File: src/rtl/midi_pkg.sv
// Shared MIDI constants and state encodings for the receiver, parser and voice table.
package midi_pkg;

  localparam logic [3:0] ST_OFF       = 4'h8;
  localparam logic [3:0] ST_ON        = 4'h9;
  localparam logic [7:0] REALTIME_MIN = 8'hF8;

  typedef enum logic [1:0] {
    RX_IDLE,
    RX_START,
    RX_DATA,
    RX_STOP
  } rx_state_e;

  typedef enum logic [1:0] {
    WAIT_STATUS,
    WAIT_D1,
    WAIT_D2
  } parse_state_e;

endpackage

File: src/rtl/midi_uart_rx.sv
// MIDI serial byte receiver: 2-flop synchroniser, start-bit glitch rejection,
// 8N1 framing with a one-cycle byte_valid or frame_err pulse per frame.
module midi_uart_rx
  import midi_pkg::*;
#(
  parameter int CLKS_PER_BIT = 128
) (
  input  logic       clk,
  input  logic       rst,
  input  logic       midi_in,
  output logic [7:0] rx_byte,
  output logic       byte_valid,
  output logic       frame_err
);

  localparam int CW = $clog2(CLKS_PER_BIT);
  localparam logic [CW-1:0] HALF_M1 = CW'(CLKS_PER_BIT / 2 - 1);
  localparam logic [CW-1:0] FULL_M1 = CW'(CLKS_PER_BIT - 1);

  logic [1:0]    sync;
  rx_state_e     state;
  logic [CW-1:0] cnt;
  logic [2:0]    bit_idx;
  logic [7:0]    shreg;

  assign rx_byte = shreg;

  always_ff @(posedge clk) begin
    if (rst) begin
      sync       <= 2'b11;
      state      <= RX_IDLE;
      cnt        <= '0;
      bit_idx    <= '0;
      shreg      <= '0;
      byte_valid <= 1'b0;
      frame_err  <= 1'b0;
    end else begin
      // NOTE: sequential state uses non-blocking assignments so every flop samples pre-edge values.
      sync       <= {sync[0], midi_in};
      byte_valid <= 1'b0;
      frame_err  <= 1'b0;
      case (state)
        RX_IDLE: begin
          cnt <= '0;
          if (!sync[1]) state <= RX_START;
        end
        RX_START: begin
          if (cnt == HALF_M1) begin
            cnt     <= '0;
            bit_idx <= '0;
            state   <= sync[1] ? RX_IDLE : RX_DATA;
          end else begin
            cnt <= cnt + 1'b1;
          end
        end
        RX_DATA: begin
          if (cnt == FULL_M1) begin
            cnt     <= '0;
            shreg   <= {sync[1], shreg[7:1]};
            bit_idx <= bit_idx + 1'b1;
            if (bit_idx == 3'd7) state <= RX_STOP;
          end else begin
            cnt <= cnt + 1'b1;
          end
        end
        RX_STOP: begin
          if (cnt == FULL_M1) begin
            cnt        <= '0;
            byte_valid <= sync[1];
            frame_err  <= !sync[1];
            state      <= RX_IDLE;
          end else begin
            cnt <= cnt + 1'b1;
          end
        end
        default: state <= RX_IDLE;
      endcase
    end
  end

endmodule

File: src/rtl/midi_poly_rx.sv
// MIDI front end: byte receiver, running-status note parser with channel filter,
// and a NUM_VOICES-slot polyphonic note table with optional voice stealing.
module midi_poly_rx
  import midi_pkg::*;
#(
  parameter int CLKS_PER_BIT = 128,
  parameter int NUM_VOICES   = 4,
  parameter bit STEAL        = 1'b1
) (
  input  logic                    clk,
  input  logic                    rst,
  input  logic                    midi_in,
  input  logic [3:0]              cfg_chan,
  input  logic                    cfg_omni,
  output logic                    ev_valid,
  output logic                    ev_on,
  output logic [6:0]              ev_note,
  output logic [6:0]              ev_vel,
  output logic [NUM_VOICES-1:0]   voice_act,
  output logic [7*NUM_VOICES-1:0] voice_note,
  output logic [7*NUM_VOICES-1:0] voice_vel,
  output logic [7:0]              led_out,
  output logic                    frame_err,
  output logic                    overflow
);

  localparam int VW = (NUM_VOICES > 1) ? $clog2(NUM_VOICES) : 1;

  logic [7:0]   rx_byte;
  logic         byte_valid;
  parse_state_e pstate;
  logic         status_on;
  logic [6:0]   note_lat;
  logic [6:0]   note_q [NUM_VOICES];
  logic [6:0]   vel_q  [NUM_VOICES];
  logic [VW-1:0] steal_ptr;

  midi_uart_rx #(.CLKS_PER_BIT(CLKS_PER_BIT)) u_rx (
    .clk        (clk),
    .rst        (rst),
    .midi_in    (midi_in),
    .rx_byte    (rx_byte),
    .byte_valid (byte_valid),
    .frame_err  (frame_err)
  );

  logic          ev_fire, new_on, chan_ok, hit, free;
  logic [VW-1:0] hit_idx, free_idx;

  // NOTE: every always_comb output gets a default first so no latch is inferred.
  always_comb begin
    ev_fire  = byte_valid && !rx_byte[7] && (pstate == WAIT_D2);
    new_on   = status_on && (rx_byte[6:0] != 7'd0);
    chan_ok  = cfg_omni || (rx_byte[3:0] == cfg_chan);
    hit      = 1'b0;
    hit_idx  = '0;
    free     = 1'b0;
    free_idx = '0;
    // Descending scan so the lowest matching index wins.
    for (int i = NUM_VOICES - 1; i >= 0; i--) begin
      if (voice_act[i] && note_q[i] == note_lat) begin
        hit     = 1'b1;
        hit_idx = VW'(i);
      end
      if (!voice_act[i]) begin
        free     = 1'b1;
        free_idx = VW'(i);
      end
    end
  end

  always_comb begin
    voice_note = '0;
    voice_vel  = '0;
    for (int i = 0; i < NUM_VOICES; i++) begin
      voice_note[7*i +: 7] = note_q[i];
      voice_vel[7*i +: 7]  = vel_q[i];
    end
  end

  always_ff @(posedge clk) begin
    if (rst) begin
      pstate    <= WAIT_STATUS;
      status_on <= 1'b0;
      note_lat  <= '0;
      ev_valid  <= 1'b0;
      ev_on     <= 1'b0;
      ev_note   <= '0;
      ev_vel    <= '0;
      voice_act <= '0;
      steal_ptr <= '0;
      led_out   <= '0;
      overflow  <= 1'b0;
      // NOTE: the voice table is a handful of flops that must read empty after reset, so it is reset explicitly.
      for (int i = 0; i < NUM_VOICES; i++) begin
        note_q[i] <= '0;
        vel_q[i]  <= '0;
      end
    end else begin
      ev_valid <= 1'b0;
      overflow <= 1'b0;

      if (frame_err) begin
        pstate <= WAIT_STATUS;
      end else if (byte_valid && rx_byte < REALTIME_MIN) begin
        if (rx_byte[7]) begin
          if (rx_byte[7:4] == ST_ON || rx_byte[7:4] == ST_OFF) begin
            status_on <= (rx_byte[7:4] == ST_ON);
            pstate    <= chan_ok ? WAIT_D1 : WAIT_STATUS;
          end else begin
            pstate <= WAIT_STATUS;
          end
        end else begin
          case (pstate)
            WAIT_D1: begin
              note_lat <= rx_byte[6:0];
              pstate   <= WAIT_D2;
            end
            WAIT_D2: pstate <= WAIT_D1;
            default: ;
          endcase
        end
      end

      if (ev_fire) begin
        ev_valid <= 1'b1;
        ev_on    <= new_on;
        ev_note  <= note_lat;
        ev_vel   <= rx_byte[6:0];
        if (new_on) begin
          led_out <= {1'b0, note_lat};
          if (hit) begin
            vel_q[hit_idx] <= rx_byte[6:0];
          end else if (free) begin
            voice_act[free_idx] <= 1'b1;
            note_q[free_idx]    <= note_lat;
            vel_q[free_idx]     <= rx_byte[6:0];
          end else begin
            overflow <= 1'b1;
            if (STEAL) begin
              note_q[steal_ptr] <= note_lat;
              vel_q[steal_ptr]  <= rx_byte[6:0];
              steal_ptr <= (steal_ptr == VW'(NUM_VOICES - 1)) ? '0 : steal_ptr + 1'b1;
            end
          end
        end else begin
          if (hit) begin
            voice_act[hit_idx] <= 1'b0;
            note_q[hit_idx]    <= '0;
            vel_q[hit_idx]     <= '0;
          end
          if (led_out[6:0] == note_lat) led_out <= '0;
        end
      end
    end
  end

endmodule
File: config.mk
export PLATFORM = asap7
export DESIGN_NAME = midi_poly_rx
export DESIGN_NICKNAME = d
export VERILOG_FILES = /design/src/rtl/midi_pkg.sv /design/src/rtl/midi_uart_rx.sv /design/src/rtl/midi_poly_rx.sv
export SDC_FILE = /design/constraint.sdc
export NUM_CORES = 1
export LEC_CHECK = 0
export ABC_AREA = 1
export ABC_CLOCK_PERIOD_IN_PS = 917
export BUFFER_PORTS_ARGS = -buffer_cell BUFx2_ASAP7_75t_R
export CAP_MARGIN = 30
export CORE_MARGIN = 1.2
export CORE_UTILIZATION = 55
export CORNER = WC
export CTS_CLUSTER_DIAMETER = 25
export DETAILED_ROUTE_END_ITERATION = 10
export HOLD_SLACK_MARGIN = 12.0
export MAX_ROUTING_LAYER = M5
export PLACE_DENSITY = 0.75
export SYNTH_ARGS = -nofsm -noshare
export SYNTH_HDL_FRONTEND = slang
export SYNTH_SLANG_ARGS = --single-unit
File: constraint.sdc
# times in ps, capacitances in fF
create_clock -name clk -period 917 [get_ports clk]
set_input_delay 45.85 -clock clk [delete_from_list [all_inputs] [get_ports clk]]
set_output_delay 45.85 -clock clk [all_outputs]
set_load 5 [all_outputs]
==> key figures, run 1 <==
Worst setup path
  • Most frequent CP cell: NOR2x1
  • Critical path type: register to register
  • CP peak stage delay: 155 ps
  • Setup crit end kind: register
  • CP Data Arrival Time: 890 ps
  • CP bufs+invs: 2
  • CP Max Fanout: 15
  • Slowest cell on crit path: DFFHQNx1
  • CP cell instances: INVx8, NOR2x1, NOR2x1, NAND2x1, NOR2x1, NOR2x1, NAND2x2, AND2x4, NAND2x2, INVx2, NAND2x1, NAND2x2, NOR2x2, NAND3x1, OAI21x1
  • Crit path required time: 1028 ps
  • Delay-heaviest family, CP: simple AND/OR/NAND/NOR gates
  • CP Launch Type: register

Die
  • Initial core utilization: 57.0%
  • Num ports: 94
  • Die W: 16.0 um
  • Die Footprint: 257 sq um
  • Die height: 16.0 um
  • Core footprint: 179 sq um
  • Number of core rows: 49

Synthesis
  • Async SR Flop Fraction: 0%
  • Seq cells post-synth: 120
  • Post-Syn Instances: 783
  • Synth unique cells: 37
  • Area leader, netlist: DFFHQNx1
  • Largest cells by area after synthesis: DFFHQNx1 34%, NAND3x1 9.1%, OAI21x1 8.1%, NOR2x1 5.3%, INVx1 5.3%
  • Ys flop type: DFFHQNx1
  • Post-synthesis cell area: 102 sq um
  • Synth top cells by count: 123 x INVx1, 120 x DFFHQNx1, 71 x OAI21x1
  • Synth top area share: 34.3%
  • Yosys warning count: 1
  • Post-Syn Area per Cell: 0.130 sq um
  • Most numerous cell in the Yosys netlist: INVx1
  • Synthesized net count: 791
  • Register area share after synthesis: 34.3%

Cells and area
  • Final nets: 870
  • Layout cell share with drive strength beyond 1: 33.7%
  • Area Overhead vs Synth: 12.1%
  • # diodes: 0

CTS
  • Setup Buffers After CTS: 0
  • CTS tree: done
  • CTS sink count: 120
  • Root Driver: BUFx4
  • Worst skew pair latency: 125 ps
  • Number of buffers created by CTS: 17
  • CTS max path bufs: 2
  • H-tree depth: 4
  • Reg clk slew, reported paths: 22 ps

Outcome
  • Outcome: finished, final reports clean

Timing
  • Skew final: 8.36 ps
  • Final setup TNS: 0 ps
  • RSZ-0062 raised after global routing: false
  • Max Slew Vio Count: 0
  • F_max: 1.28 GHz
  • Rel. slew slack: 24.8%
  • Final hold viol count: 0
  • Final min period: 779 ps
  • Final setup violation count: 0
  • Final Cycle Share: 84.9%
  • Worst-margin pin slew: 241 ps

Placed design
  • DP Wirelength: 1540 um
  • Port bufs: 92
  • Final Wtd Congestion: 0.629

Power
  • Overall power: 288 uW
  • Leakage: 1690 nW
  • Peak VDD IR: 0.000983 V
  • Pwr/cell area: 2510 nW/um^2

Routing
  • Via count: 6531
  • Starting DRC count in detailed routing: 159
  • Drt wl/cell: 2.01 um
  • Final WL: 1960 um
  • Vias per cell: 6.71
  • Routed Antenna Nets: 0
  • Total iterations of the first detailed-routing run: 4
  • DRC Markers: 0

Global routing
  • Tot GR Track Use: 12.3%
  • Total gr overflow: 0
  • First-pass GRT wire length: 3170 um
  • Largest net degree at the start of global routing: 47
  • Vias in the first global route: 6428

Flow run
  • Max Cap Viol: 0

Worst hold path
  • Hold crit path type: primary input to register
[where the power goes]
| part | internal [mW] | switching [mW] |
|---|---|---|
| sequential | 0.123 | 0.000174 |
| combinational | 0.00219 | 0.00501 |
| clock | 0.104 | 0.0522 |
[routing by layer]
| layer | global-route usage (%) | vias to the layer above | wire length [um] |
|---|---|---|---|
| M7 | - | - | 0 |
| M6 | - | 0 | 0 |
| M5 | 3.35 | 0 | 87 |
| M4 | 2.74 | 76 | 110 |
| M3 | 19.9 | 254 | 1010 |
| M2 | 20.0 | 3568 | 749 |
| M1 | - | 2633 | - |
[flip-flops by register name, summed over array words and instances, names as in the netlist, 2 cells and up]
register      count
vel_q            28
ev_note           7
u_rx.cnt          7
steal_ptr         2
voice_act         4
u_rx.sync         2
pstate            2
note_lat          7
led_out           7
ev_vel            7
note_q           28
u_rx.bit_idx      3
u_rx.state        2
u_rx.rx_byte      8
[path summary, 6_finish.rpt]
check	startpoint	endpoint	slack, ps	depth (start not counted)
worst max-delay path	note_lat[0]$_SDFFE_PP0P_	note_q[1][0]$_SDFFCE_PN0P_	138	15
worst min-delay path	rst	voice_act[0]$_SDFFE_PP0P_	21	4
worst max register to register	note_lat[0]$_SDFFE_PP0P_	note_q[1][0]$_SDFFCE_PN0P_	138	15
worst min register to register	u_rx.sync[0]$_SDFF_PP1_	u_rx.sync[1]$_SDFF_PP1_	68	1
[metrics by stage]
step	area [sq um]	hold WS [ps]	utilization [%]	std cells	setup WS, ps
after floorplan	102	62.2	-	783	310
after global placement	108	68.0	60.1	934	167
after detailed placement	108	67.8	60.1	934	155
after CTS	114	15.7	63.9	973	147
after global routing	114	14.9	63.9	973	111
final	114	20.7	63.9	973	138
[placed cells by master (no fill, tap or decap), types with 2 or more instances in the layout]
master	n
AND2x2	16
AND2x4	4
AND3x1	20
AND4x1	5
AO21x1	31
AOI21x1	22
BUFx10	19
BUFx2	103
BUFx24	3
BUFx4f	3
DFFHQNx1	120
INVx1	122
INVx2	10
INVx3	4
NAND2x1	52
NAND2x2	13
NAND3x1	58
NOR2x1	62
NOR2x2	11
NOR3x1	2
OA211x2	12
OA21x2	40
OAI21x1	71
OR3x1	3
OR5x1	2
XNOR2x2	28
XOR2x1	4
XOR2x2	23
[cell type report]
class,count,area [sq um]
fillers,919,64.8
repair buffers,102,7.44
inverters,134,6.14
clock inverters,5,0.437
well taps,98,2.86
tie cells,1,0.0437
flip-flops and latches,120,35.0
clock buffers,27,5.72
multi-input cells,486,56.9
[kinds of logic after synthesis]
| group | Yosys count | share of synthesized area (%) |
|---|---|---|
| DFF | 120 | 34.3 |
| xor gates and xnor gates | 55 | 8.69 |
| and+or+nand+nor | 252 | 27.8 |
| buffers and inverters | 176 | 10.0 |
| other | 1 | 0.0428 |
| AOI/OAI and AO/OA | 179 | 19.2 |
[worst reg2reg max path, stage by stage, from the launching register on]
cell      delay (ps)
DFFHQNx1         155
INVx8             45
NOR2x1            30
NOR2x1            29
NAND2x1           20
NOR2x1            27
NOR2x1            37
NAND2x2           44
AND2x4            42
NAND2x2           18
INVx2             17
NAND2x1           19
NAND2x2           88
NOR2x2           110
NAND3x1           60
OAI21x1           25
[timing repair]
action / 4_1_cts / 5_1_grt
endpoints found under the hold margin: 11 / 0
hold buffers: 7 / 0
setup endpoints to repair: 0 / 0
gates resized for setup: 0 / 0
Note: power is estimated with default switching activity, not from simulation.
==> run 2, diff against run 1 <==
--- a/config.mk
+++ b/config.mk
@@ -6,17 +6,17 @@
 export NUM_CORES = 1
 export LEC_CHECK = 0
 export ABC_AREA = 1
-export ABC_CLOCK_PERIOD_IN_PS = 917
+export ABC_CLOCK_PERIOD_IN_PS = 700
 export BUFFER_PORTS_ARGS = -buffer_cell BUFx2_ASAP7_75t_R
 export CAP_MARGIN = 30
 export CORE_MARGIN = 1.2
-export CORE_UTILIZATION = 55
+export CORE_UTILIZATION = 54
 export CORNER = WC
 export CTS_CLUSTER_DIAMETER = 25
 export DETAILED_ROUTE_END_ITERATION = 10
 export HOLD_SLACK_MARGIN = 12.0
 export MAX_ROUTING_LAYER = M5
-export PLACE_DENSITY = 0.75
+export PLACE_DENSITY = 0.77
 export SYNTH_ARGS = -nofsm -noshare
 export SYNTH_HDL_FRONTEND = slang
 export SYNTH_SLANG_ARGS = --single-unit
==> constraint.sdc (replaced) <==
# times in ps, capacitances in fF
create_clock -name clk -period 700 [get_ports clk]
set_input_delay 35 -clock clk [delete_from_list [all_inputs] [get_ports clk]]
set_output_delay 35 -clock clk [all_outputs]
set_load 5 [all_outputs]
==> key figures, run 2 (synthesis gave the netlist of run 1 again) <==
Outcome
  • Outcome: finished, final reports clean

Worst hold path
  • Hold crit path type: primary input to register
  • Hold Crit Start: cfg_omni

CTS
  • Root Driver: BUFx4
  • Number of buffers created by CTS: 17
  • H-tree depth: 4
  • Reg clk slew, reported paths: 21 ps
  • CTS sink count: 120
  • CTS max path bufs: 2
  • CTS tree: done
  • Setup Buffers After CTS: 0
  • Worst skew pair latency: 122 ps

Die
  • Core footprint: 184 sq um
  • Die Footprint: 261 sq um
  • Initial core utilization: 55.4%
  • Die height: 16.2 um
  • Die W: 16.2 um
  • Num ports: 94
  • Number of core rows: 50

Timing
  • Final setup violation count: 0
  • Max Slew Vio Count: 0
  • Rel. slew slack: 16.2%
  • Worst hold slack: 25.1 ps
  • Final setup TNS: 0 ps
  • Final hold viol count: 0
  • RSZ-0062 raised after global routing: false
  • F_max: 1.50 GHz
  • Final Cycle Share: 95.3%
  • Worst-margin pin slew: 268 ps
  • Final min period: 667 ps
  • Skew final: 7.80 ps
  • Setup ws final: 32.6 ps

Placed design
  • Placed inst area: 109 sq um
  • Place WS: 34.2 ps
  • Final Wtd Congestion: 0.604
  • Placed insts: 955
  • DP Wirelength: 1470 um
  • Port bufs: 92

Routing
  • Final WL: 1930 um
  • Starting DRC count in detailed routing: 133
  • DRC Markers: 0
  • Total iterations of the first detailed-routing run: 4
  • Via count: 6555
  • Vias per cell: 6.59
  • Routed Antenna Nets: 0
  • Drt wl/cell: 1.94 um

Power
  • Overall power: 347 uW
  • Pwr/cell area: 3010 nW/um^2
  • Peak VDD IR: 0.00140 V
  • Leakage: 1710 nW

Global routing
  • Largest net degree at the start of global routing: 50
  • Total gr overflow: 0
  • Tot GR Track Use: 11.9%
  • Vias in the first global route: 6311
  • First-pass GRT wire length: 3060 um

Cells and area
  • Core Util, Final: 62.5%
  • Final nets: 890
  • # diodes: 0
  • Layout cell share with drive strength beyond 1: 35.2%
  • Most frequent cells in the layout: 122 x INVx1, 120 x BUFx2, 120 x DFFHQNx1
  • Area Overhead vs Synth: 12.8%
  • Commonest non-fill, non-tap cell in the layout: INVx1
  • Cell area after layout: 115 sq um
  • Non-filler cells, final: 995

Worst setup path
  • Worst Setup EP: note_q[1][1]$_SDFFCE_PN0P_
  • Crit path required time: 793 ps
  • R2R setup slack: 33 ps
  • CP Data Arrival Time: 761 ps
  • R2R depth: 14
  • Critical path type: register to register
  • Setup crit end kind: register
  • CP Max Fanout: 9
  • CP Launch Type: register
  • FF-to-FF Start: note_lat[1]$_SDFFE_PP0P_
  • Worst Setup SP: note_lat[1]$_SDFFE_PP0P_
  • Worst R2R End: note_q[1][1]$_SDFFCE_PN0P_

Flow run
  • Max Cap Viol: 0
-- run 2: changes by cell type in the layout (fill, tap and decap cells not counted), sizes merged --
cell,before,now
BUF,129,149
-- run 2: final cells by class --
cell class                      instances  area, sq um
Clock buffer                           27         4.81
Clock inverter                          5        0.365
Fill cell                             958         69.2
Inverter                              134         6.14
Multi-Input combinational cell        486         56.9
Sequential cell                       120         35.0
Tap cell                              100         2.92
Tie cell                                1       0.0437
Timing Repair Buffer                  122         9.08
-- run 2: worst max-delay path, cell delays in order (launching register included) --
cell	delay, ps
DFFHQNx1	140
XOR2x2	71
NOR2x1	21
NAND2x1	18
NOR2x1	26
NOR2x1	35
NAND2x2	43
NOR2x2	35
NAND2x1	44
NAND3x1	29
NOR2x1	33
INVx1	21
NAND2x1	35
OAI21x1	52
OAI21x1	33
-- run 2: power by group --
group          total [mW]  internal (mW)  leakage [nW]  switching (mW)
Sequential          0.161          0.161           302        0.000232
Combinational      0.0108        0.00295          1310         0.00659
Clock               0.175          0.111           102          0.0641
-- run 2: layer usage --
layer	GRT usage, %	wire length (um)
M7	-	0
M6	-	0
M5	3.20	83
M4	2.07	127
M3	18.7	964
M2	20.3	755
-- run 2: how the worst min path moves through the flow --
stage | end | slack, ps | depth (start not counted)
2_1_floorplan | u_rx.sync[0]$_SDFF_PP1_ | 51 | 1
3_3_place_gp | u_rx.sync[1]$_SDFF_PP1_ | 69 | 1
3_5_place_dp | u_rx.sync[1]$_SDFF_PP1_ | 69 | 1
4_1_cts | voice_act[2]$_SDFFE_PP0P_ | 12 | 4
5_1_grt | pstate[0]$_SDFFE_PP0P_ | 19 | 6
6_report | pstate[0]$_SDFFE_PP0P_ | 25 | 6
-- run 2: timing repair --
action	CTS	global route
hold buffers	7	1
resized for setup	0	0
hold endpoints to repair	12	1
setup endpoints to repair	0	0
==> run 3, diff against run 2 <==
--- a/config.mk
+++ b/config.mk
@@ -10,13 +10,14 @@
 export BUFFER_PORTS_ARGS = -buffer_cell BUFx2_ASAP7_75t_R
 export CAP_MARGIN = 30
 export CORE_MARGIN = 1.2
-export CORE_UTILIZATION = 54
+export CORE_UTILIZATION = 55
 export CORNER = WC
+export CTS_BUF_LIST = BUFx8_ASAP7_75t_R
 export CTS_CLUSTER_DIAMETER = 25
 export DETAILED_ROUTE_END_ITERATION = 10
 export HOLD_SLACK_MARGIN = 12.0
 export MAX_ROUTING_LAYER = M5
-export PLACE_DENSITY = 0.77
+export PLACE_DENSITY = 0.78
 export SYNTH_ARGS = -nofsm -noshare
 export SYNTH_HDL_FRONTEND = slang
 export SYNTH_SLANG_ARGS = --single-unit
==> key figures, run 3 (synthesis gave the netlist of run 1 again) <==
CTS
  • CTS max path bufs: 2
  • Reg clk slew, reported paths: 22 ps
  • Post-CTS Hold Fix Bufs: 3
  • CTS tree: done
  • Post_cts resized: 0
  • CTS sink count: 120
  • H-tree depth: 4
  • Worst skew pair latency: 93 ps
  • Root Driver: BUFx8
  • Setup Buffers After CTS: 0
  • Number of buffers created by CTS: 17

Cells and area
  • Final nets: 891
  • # diodes: 0
  • Most frequent cells in the layout: 123 x INVx1, 120 x DFFHQNx1, 118 x BUFx2
  • Non-filler cells, final: 994
  • Commonest non-fill, non-tap cell in the layout: INVx1
  • Layout cell share with drive strength beyond 1: 35.2%
  • Area Overhead vs Synth: 11.9%
  • Cell area after layout: 114 sq um

Timing
  • Setup ws final: 32.8 ps
  • Final min period: 667 ps
  • Max Slew Vio Count: 0
  • Rel. slew slack: 31.7%
  • Worst-margin pin slew: 218 ps
  • RSZ-0062 raised after global routing: false
  • Final hold viol count: 0
  • Skew final: 9.41 ps
  • Final setup violation count: 0
  • F_max: 1.50 GHz
  • Final setup TNS: 0 ps
  • Final Cycle Share: 95.3%

Worst setup path
  • Critical path type: register to register
  • Most frequent CP cell: NOR2x1
  • Crit path required time: 763 ps
  • CP Max Fanout: 9
  • CP peak stage delay: 132 ps
  • Delay-heaviest family, CP: simple AND/OR/NAND/NOR gates
  • Setup crit end kind: register
  • CP bufs+invs: 1
  • CP Launch Type: register
  • CP cell instances: XOR2x2, NOR2x1, NAND2x1, NOR2x1, NOR2x1, NAND2x2, NOR2x2, NAND2x1, NAND3x1, NOR2x1, INVx1, NAND2x1, OAI21x1, OAI21x1
  • Slowest cell on crit path: DFFHQNx1
  • CP Data Arrival Time: 730 ps

Routing
  • Via count: 6492
  • Starting DRC count in detailed routing: 100
  • Routed Antenna Nets: 0
  • Drt wl/cell: 1.88 um
  • Total iterations of the first detailed-routing run: 2
  • Vias per cell: 6.53
  • Final WL: 1870 um
  • DRC Markers: 0

Die
  • Num ports: 94
  • Number of core rows: 49
  • Core footprint: 179 sq um
  • Die W: 16.0 um
  • Die Footprint: 257 sq um
  • Initial core utilization: 57.0%
  • Die height: 16.0 um

Global routing
  • Tot GR Track Use: 11.7%
  • First-pass GRT wire length: 3010 um
  • Vias in the first global route: 6080
  • Total gr overflow: 0
  • Largest net degree at the start of global routing: 45

Outcome
  • Outcome: finished, final reports clean

Worst hold path
  • Hold crit path type: primary input to register

Placed design
  • Port bufs: 92
  • Placed insts: 959
  • Placed inst area: 110 sq um
  • Place WS: 39.3 ps
  • DP Wirelength: 1470 um
  • Final Wtd Congestion: 0.622

Power
  • Peak VDD IR: 0.000985 V
  • Pwr/cell area: 2740 nW/um^2
  • Leakage: 1690 nW

Flow run
  • Max Cap Viol: 0
==> run 3: changes by cell type in the layout (fill, tap and decap cells not counted), moves of 2 or more <==
cell	before	now
BUFx3	5	3
BUFx4f	2	0
BUFx10	18	0
BUFx2	120	118
INVx4	0	3
BUFx8	0	19
INVx3	6	3
INVx2	10	15
==> run 3: layer usage <==
layer | wire length [um] | GRT usage (%) | vias up
M6 | 0 | - | 0
M3 | 915 | 18.1 | 267
M4 | 106 | 2.33 | 78
M1 | - | - | 2674
M2 | 779 | 20.6 | 3473
M7 | 0 | - | -
M5 | 69 | 2.77 | 0
==> run 3: final timing paths <==
| check | startpoint | end | slack (ps) | depth (start not counted) |
|---|---|---|---|---|
| hold / removal | cfg_omni | pstate[0]$_SDFFE_PP0P_ | 24 | 5 |
| setup reg to reg | note_lat[2]$_SDFFE_PP0P_ | note_q[1][6]$_SDFFCE_PN0P_ | 33 | 14 |
| setup / recovery | note_lat[2]$_SDFFE_PP0P_ | note_q[1][6]$_SDFFCE_PN0P_ | 33 | 14 |
| hold reg to reg | u_rx.sync[0]$_SDFF_PP1_ | u_rx.sync[1]$_SDFF_PP1_ | 68 | 1 |
==> run 3: worst reg2reg max path, stage delays in order, from the launching register on <==
cell	delay, ps
DFFHQNx1	132
XOR2x2	68
NOR2x1	21
NAND2x1	19
NOR2x1	29
NOR2x1	39
NAND2x2	44
NOR2x2	36
NAND2x1	47
NAND3x1	31
NOR2x1	35
INVx1	22
NAND2x1	36
OAI21x1	52
OAI21x1	29
==> run 3: stage by stage <==
stage	hold WS [ps]	util [%]	power [mW]
floorplan	51.4	-	0.176
global placement	67.6	61.3	0.177
detailed placement	67.8	61.3	0.177
CTS	26.9	63.8	0.314
global route	26.1	63.8	0.320
finish	24.4	63.8	0.313
==> run 3: area by class of cell <==
cell class              count  area [sq um]
clock buffers              19          3.32
clock inverters            13         0.962
fillers                   953          65.0
inverters                 134          6.14
multi-input cells         486          56.9
flip-flops and latches    120          35.0
well taps                  98          2.86
tie cells                   1        0.0437
repair buffers            123          9.16
==> run 3: report_power, final <==
| part | leakage, nW | internal (mW) | switching, mW | total (mW) |
|---|---|---|---|---|
| sequential | 302 | 0.160 | 0.000238 | 0.161 |
| clock | 76.9 | 0.0771 | 0.0644 | 0.142 |
| combinational | 1310 | 0.00271 | 0.00644 | 0.0105 |
